[config.mk]
export PLATFORM = ihp-sg13g2
export DESIGN_NAME = uart_msg_scheduler
export DESIGN_NICKNAME = d
export VERILOG_FILES = /design/src/rtl/uart_msg_scheduler.sv
export SDC_FILE = /design/constraint.sdc
export NUM_CORES = 1
export LEC_CHECK = 0
export BUFFER_PORTS_ARGS = -buffer_cell sg13g2_buf_2
export CORE_MARGIN = 20
export CORE_UTILIZATION = 49
export CTS_BUF_LIST = sg13g2_buf_16
export CTS_CLUSTER_SIZE = 4
export DETAILED_ROUTE_END_ITERATION = 7
export PLACE_DENSITY = 0.77
export SKIP_CTS_REPAIR_TIMING = 1
export SYNTH_ARGS = -nofsm -noshare
export SYNTH_HDL_FRONTEND = slang
export SYNTH_SLANG_ARGS = --single-unit
[constraint.sdc]
create_clock -name CLK -period 1.4 [get_ports CLK]
set_input_delay 0.28 -clock CLK [delete_from_list [all_inputs] [get_ports CLK]]
set_output_delay 0.28 -clock CLK [all_outputs]
set_load 0.01 [all_outputs]
[src/rtl/uart_msg_scheduler.sv]
// Round-robin scheduler that drains complete messages from N_SRC source FIFOs into one 16-bit
// valid/ready stream (header + payload). Define MSG_CHECKSUM_EN to append an XOR trailer beat.
module uart_msg_scheduler #(
   parameter int N_SRC  = 4,
   parameter int SETTLE = 3,
   parameter int SW     = 3
) (
   input  logic                CLK,
   input  logic                RST,
   input  logic [N_SRC-1:0]    SRC_EN,
   input  logic [N_SRC-1:0]    SRC_GFM,
   input  logic [8*N_SRC-1:0]  SRC_LEN,
   input  logic [N_SRC-1:0]    SRC_PARITY,
   input  logic [16*N_SRC-1:0] SRC_Q,
   output logic [N_SRC-1:0]    SRC_START,
   output logic [N_SRC-1:0]    SRC_RD_REQ,
   output logic [15:0]         OUT_DATA,
   output logic                OUT_VALID,
   input  logic                OUT_READY,
   output logic                OUT_SOP,
   output logic                OUT_EOP,
   output logic                BUSY,
   output logic [SW-1:0]       CUR_SRC
);

   typedef enum logic [2:0] {
      S_IDLE,
      S_START,
      S_SETTLE,
      S_HDR,
      S_DATA,
`ifdef MSG_CHECKSUM_EN
      S_CSUM,
`endif
      S_DONE
   } state_t;

   state_t        state_q, state_d;
   logic [SW-1:0] rr_q, rr_d;
   logic [SW-1:0] cur_q, cur_d;
   logic [7:0]    cnt_q, cnt_d;
   logic [7:0]    len_q, len_d;
   logic          par_q, par_d;
   logic [7:0]    issued_q, issued_d;
   logic [7:0]    sent_q, sent_d;
   logic          infl_q;
   logic [1:0]    occ_q, occ_d;
   logic [15:0]   skid0_q, skid0_d;
   logic [15:0]   skid1_q, skid1_d;
`ifdef MSG_CHECKSUM_EN
   logic [15:0]   csum_q, csum_d;
`endif

   logic [N_SRC-1:0] req;
   logic             hi_found, lo_found;
   logic [SW-1:0]    hi_idx, lo_idx, gnt_idx;
   logic [7:0]       cur_len;
   logic             cur_par;
   logic [15:0]      src_word;
   logic [15:0]      hdr_word;
   logic             rd_go, pop, last_word;

   assign req       = SRC_GFM & SRC_EN;
   assign hdr_word  = {4'(cur_q), 3'b000, par_q, len_q};
   assign last_word = (sent_q + 8'd1 == len_q);
   assign BUSY      = (state_q != S_IDLE);
   assign CUR_SRC   = cur_q;

   // Descending scan leaves the lowest requester at or after the pointer in hi_idx, lowest overall in lo_idx.
   always_comb begin
      hi_found = 1'b0;
      lo_found = 1'b0;
      hi_idx   = '0;
      lo_idx   = '0;
      for (int i = N_SRC - 1; i >= 0; i--) begin
         if (req[i]) begin
            lo_found = 1'b1;
            lo_idx   = SW'(i);
            if (i >= int'(rr_q)) begin
               hi_found = 1'b1;
               hi_idx   = SW'(i);
            end
         end
      end
      gnt_idx = hi_found ? hi_idx : lo_idx;
   end

   always_comb begin
      cur_len   = '0;
      cur_par   = 1'b0;
      src_word  = '0;
      SRC_START  = '0;
      SRC_RD_REQ = '0;
      for (int i = 0; i < N_SRC; i++) begin
         if (cur_q == SW'(i)) begin
            cur_len       = SRC_LEN[8*i +: 8];
            cur_par       = SRC_PARITY[i];
            src_word      = SRC_Q[16*i +: 16];
            SRC_START[i]  = (state_q == S_START);
            SRC_RD_REQ[i] = rd_go;
         end
      end
   end

   // NOTE: every signal written here gets a default first, so no path can infer a latch.
   always_comb begin
      state_d   = state_q;
      rr_d      = rr_q;
      cur_d     = cur_q;
      cnt_d     = cnt_q;
      len_d     = len_q;
      par_d     = par_q;
      issued_d  = issued_q;
      sent_d    = sent_q;
      occ_d     = occ_q;
      skid0_d   = skid0_q;
      skid1_d   = skid1_q;
`ifdef MSG_CHECKSUM_EN
      csum_d    = csum_q;
`endif
      OUT_VALID = 1'b0;
      OUT_DATA  = '0;
      OUT_SOP   = 1'b0;
      OUT_EOP   = 1'b0;
      rd_go     = 1'b0;
      pop       = 1'b0;

      case (state_q)
         S_IDLE: begin
            if (lo_found) begin
               cur_d   = gnt_idx;
               state_d = S_START;
            end
         end
         S_START: begin
            cnt_d   = '0;
            state_d = S_SETTLE;
         end
         S_SETTLE: begin
            if (cnt_q == 8'(SETTLE - 1)) begin
               len_d    = cur_len;
               par_d    = cur_par;
               issued_d = '0;
               sent_d   = '0;
               state_d  = S_HDR;
            end else begin
               cnt_d = cnt_q + 8'd1;
            end
         end
         S_HDR: begin
            OUT_VALID = 1'b1;
            OUT_DATA  = hdr_word;
            OUT_SOP   = 1'b1;
`ifdef MSG_CHECKSUM_EN
            csum_d = hdr_word;
            if (OUT_READY) state_d = (len_q != 8'd0) ? S_DATA : S_CSUM;
`else
            OUT_EOP = (len_q == 8'd0);
            if (OUT_READY) state_d = (len_q != 8'd0) ? S_DATA : S_DONE;
`endif
         end
         S_DATA: begin
            OUT_VALID = (occ_q != 2'd0);
            OUT_DATA  = skid0_q;
            pop       = OUT_VALID && OUT_READY;
            // The word popped this cycle frees its slot, which keeps one word per cycle flowing.
            rd_go     = (issued_q < len_q) &&
                        (({1'b0, occ_q} + {2'b00, infl_q} - {2'b00, pop}) < 3'd2);
`ifndef MSG_CHECKSUM_EN
            OUT_EOP = last_word;
`endif
            if (pop) begin
               sent_d = sent_q + 8'd1;
`ifdef MSG_CHECKSUM_EN
               csum_d = csum_q ^ skid0_q;
               if (last_word) state_d = S_CSUM;
`else
               if (last_word) state_d = S_DONE;
`endif
            end
         end
`ifdef MSG_CHECKSUM_EN
         S_CSUM: begin
            OUT_VALID = 1'b1;
            OUT_DATA  = csum_q;
            OUT_EOP   = 1'b1;
            if (OUT_READY) state_d = S_DONE;
         end
`endif
         S_DONE: begin
            rr_d    = (int'(cur_q) >= N_SRC - 1) ? '0 : cur_q + 1'b1;
            state_d = S_IDLE;
         end
         default: state_d = S_IDLE;
      endcase

      if (rd_go) issued_d = issued_q + 8'd1;

      // A word lands from the source FIFO one cycle after its read request.
      case ({infl_q, pop})
         2'b10: begin
            if (occ_q == 2'd0) skid0_d = src_word;
            else               skid1_d = src_word;
            occ_d = occ_q + 2'd1;
         end
         2'b01: begin
            skid0_d = skid1_q;
            occ_d   = occ_q - 2'd1;
         end
         2'b11: begin
            if (occ_q == 2'd1) begin
               skid0_d = src_word;
            end else begin
               skid0_d = skid1_q;
               skid1_d = src_word;
            end
         end
         default: ;
      endcase
   end

   // NOTE: state uses non-blocking assignments so every register samples pre-edge values.
   always_ff @(posedge CLK or negedge RST) begin
      if (!RST) begin
         state_q  <= S_IDLE;
         rr_q     <= '0;
         cur_q    <= '0;
         cnt_q    <= '0;
         len_q    <= '0;
         par_q    <= 1'b0;
         issued_q <= '0;
         sent_q   <= '0;
         infl_q   <= 1'b0;
         occ_q    <= '0;
         skid0_q  <= '0;
         skid1_q  <= '0;
`ifdef MSG_CHECKSUM_EN
         csum_q   <= '0;
`endif
      end else begin
         state_q  <= state_d;
         rr_q     <= rr_d;
         cur_q    <= cur_d;
         cnt_q    <= cnt_d;
         len_q    <= len_d;
         par_q    <= par_d;
         issued_q <= issued_d;
         sent_q   <= sent_d;
         infl_q   <= rd_go;
         occ_q    <= occ_d;
         skid0_q  <= skid0_d;
         skid1_q  <= skid1_d;
`ifdef MSG_CHECKSUM_EN
         csum_q   <= csum_d;
`endif
      end
   end

endmodule

==> flow_summary.toml <==
[global_routing]
global_route.overflow_total = 0
grt_pass1_wl_mm = 30.9
grt_pass1_vias = 4421
grt_max_degree = 17
globalRouteTotalUtil = 0.0897
antenna_found_initial = 0

[critical_path]
r2r_cells = 6
worstSetupStartpointType = "flop"
critical_path.slowest_cell = "a221oi_1"
critical_path_required_ps = 1120
worst-path-buf-inv = 1
critical_path_peak_fanout = 4
timing.critical_path.depth = 7
critical_path_arrival_ps = 1310
worst_setup_path_end_kind = "output port"
critical-path-max-stage-delay_ps = 210
cp_cell_sequence = "and4_2 > and3_2 > xor2_1 > a221oi_1 > nor3_2 > a21o_1 > buf_2"
criticalPathCategory = "flop to output port"
cpLargestDelayFamily = "simple AND/OR/NAND/NOR gates"

[finish]
regArea_mm2 = 0.00369
fraction_of_final_layout_cells_sized_beyond_drive_strength_1 = 0.343
antenna_cells = 0
areaGrowthSynthToFinish_pct = 28.7
nNetsFinal = 782
final_common_cell = "buf_2"
num-fill-cells = 811
multi_input_comb_area_mm2 = 0.00451
mostFrequentLayoutCells = "buf_2, dfrbpq_1, mux2_1, buf_1, o21ai_1"

[floorplan]
io_pins = 142
start_util = 0.510
die_w_um = 174
core_area_mm2 = 0.0171
floorplan.die_area_mm2 = 0.0301
vert_die_dim_um = 174
fp-row-count = 34
tap_cells = 0

[timing]
drv_fanout = 1
endpoints_failing_hold = 0
finalCritPeriodShare = 1.14
final_period_minus_worst_setup_slack_ps = 1590
setup_viol_count_final = 5
postLayoutSetupSlackWorst_ps = -192
worst_clock_skew_ps = 9.86
worst_slew_margin_rel = 0.888
worst-slew-pin-transition_ps = 280
maxClockFrequency_mhz = 628
whs_ps = 285
timing.final.max_slew_violations = 0
tns_ps = -426
rsz0062_at_grt = "true"

[detailed_routing]
detail_route.drc_violations = 0
wl_mm = 20.9
detail_route.wl_per_cell_um = 31.0
route.vias.total = 4282
routed_via_density = 6.35
final_antenna_net_count = 0
drt_first_pass_iters = 4
drt_iter0_markers = 219

[pwr]
fin_total_pwr_mw = 10.3
power.share.combinational = 0.323
power.share.clock = 0.243
leakage_nw = 461
power.internal_mw = 7.65
power.share.switching = 0.255
netSwitchingPower_mw = 2.62
cellPowerDensity_mw_per_mm2 = 912
vdd.ir_drop.worst_mv = 21.2
share_seq_of_total_power = 0.433

[placement]
number_of_port_buffers = 140
dpl.hpwl_mm = 16.5
place.gp.congestion = 0.644

[yosys]
number_of_nets_produced_by_synthesis = 583
ff_latch_count_synth = 75
synth_top_flop_cell = "dfrbpq_1"
instance_count_of_the_mapped_netlist = 472
post_synth.cell_area_avg_um2 = 18.5
syn_std_cell_area_mm2 = 0.00875
yosys.cell_types.count = 37
yosysWarningCount = 1
synth.yosys.seq_area_share = 0.420

[outcome]
violations = "max-fanout violations, negative setup slack"
outcome = "finished, violations left"

[cts]
clock_tree.htree_level_count = 4
cts_buffer_depth = 2
numCtsBuffers = 17
tritoncts = "built"
cts_root_buffer = "buf_16"
clk_latency_ps = 220
tritoncts_num_sinks = 75
cts.clk_slew.worst_paths_ps = 20

[hold_path]
hold_depth = 3
hold_path.class = "primary input to flop"

[run]
max_cap_violations = 0
## Yosys cell counts, types with 2 or more instances
cell,n,area [µm²]
xor2_1,8,116
and3_2,2,25.4
nor4_1,5,54.4
nand4_1,4,43.5
or2_1,3,27.2
nand3b_1,3,38.1
buf_8,5,118
xnor2_1,11,160
nor3_1,5,45.4
nor2_1,29,210
buf_2,16,145
nand2_1,29,210
dfrbpq_1,75,3670
buf_4,7,102
a22oi_1,14,152
nor2b_1,12,109
a221oi_1,8,116
buf_1,15,109
and2_1,14,127
nor3_2,2,32.7
a21oi_1,11,99.8
mux2_1,59,1070
or3_1,2,25.4
nand2b_1,16,145
nand3_1,7,63.5
and4_1,2,29.0
mux4_1,25,953
a21o_1,14,178
inv_1,24,131
nor2_2,3,32.7
and3_1,2,25.4
o21ai_1,35,318
## flip-flops by register name (all words and copies together) (netlist names)
name      flops
CUR_SRC       2
cnt_q         8
infl_q        1
issued_q      8
len_q         8
occ_q         2
par_q         1
rr_q          2
sent_q        8
skid0_q      16
skid1_q      16
state_q       3
## through the flow
stage	area, µm²	setup slack [ps]	utilization	std cells
2_1_floorplan	8750	19.7	-	472
3_3_place_gp	10200	36.6	0.593	640
3_5_place_dp	10200	13.4	0.593	640
4_1_cts	11000	-268	0.640	662
5_1_grt	11300	-289	0.656	674
6_report	11300	-192	0.656	674
## layer usage
layer,vias to the layer above,share of wire,wire [µm],GRT usage
Metal3,163,0.43,8970,0.140
Metal4,0,0.044,911,0
Metal5,-,0,0,0
Metal1,2156,-,-,-
Metal2,1963,0.53,11000,0.229
## worst reg2reg max path, delay by kind of cell, from the launching register on
kind	cells	stage delay [ps]
AND/OR/NAND/NOR	4	680
multiplexers	1	120
buffers and inverters	1	160
flip-flops	1	200
## worst paths after layout
path	startpoint	endpoint	slack (ps)
setup / recovery	sent_q[2]$_DFFE_PN0P_	OUT_EOP	-190
hold / removal	OUT_READY	state_q[0]$_DFFE_PN0P_	280
setup reg to reg	cnt_q[5]$_DFFE_PN0P_	issued_q[6]$_DFFE_PN0P_	120
hold reg to reg	rr_q[1]$_DFFE_PN0P_	rr_q[1]$_DFFE_PN0P_	310
max in group asynchronous	RST	issued_q[7]$_DFFE_PN0P_	640
min in group asynchronous	RST	skid1_q[13]$_DFFE_PN0P_	300
## cell type report
cell class	instances	share of cell area
Multi-Input combinational cell	328	0.401
Tie cell	1	0.000645
Timing Repair Buffer	223	0.187
Clock inverter	5	0.00242
Clock buffer	17	0.0685
Sequential cell	75	0.328
Inverter	25	0.0127
## power by group through the flow
stage | Clock, mW | Sequential, mW | Combinational [mW]
floorplan | 0 | 4.20 | 2.43
global placement | 0 | 4.41 | 3.00
detailed placement | 0 | 4.43 | 3.10
CTS | 2.51 | 4.42 | 3.11
global route | 2.61 | 4.51 | 3.57
finish | 2.50 | 4.45 | 3.32
## cell families after synthesis
kind of cell,Yosys count,synth area share
buffers and inverters,68,0.0699
XOR/XNOR,19,0.0315
AO/OA/AOI/OAI,83,0.100
multiplexers,84,0.231
other,1,0.000830
AND/OR/NAND/NOR,142,0.146
flip-flops,75,0.420
Note: power is estimated with default switching activity, not from simulation.
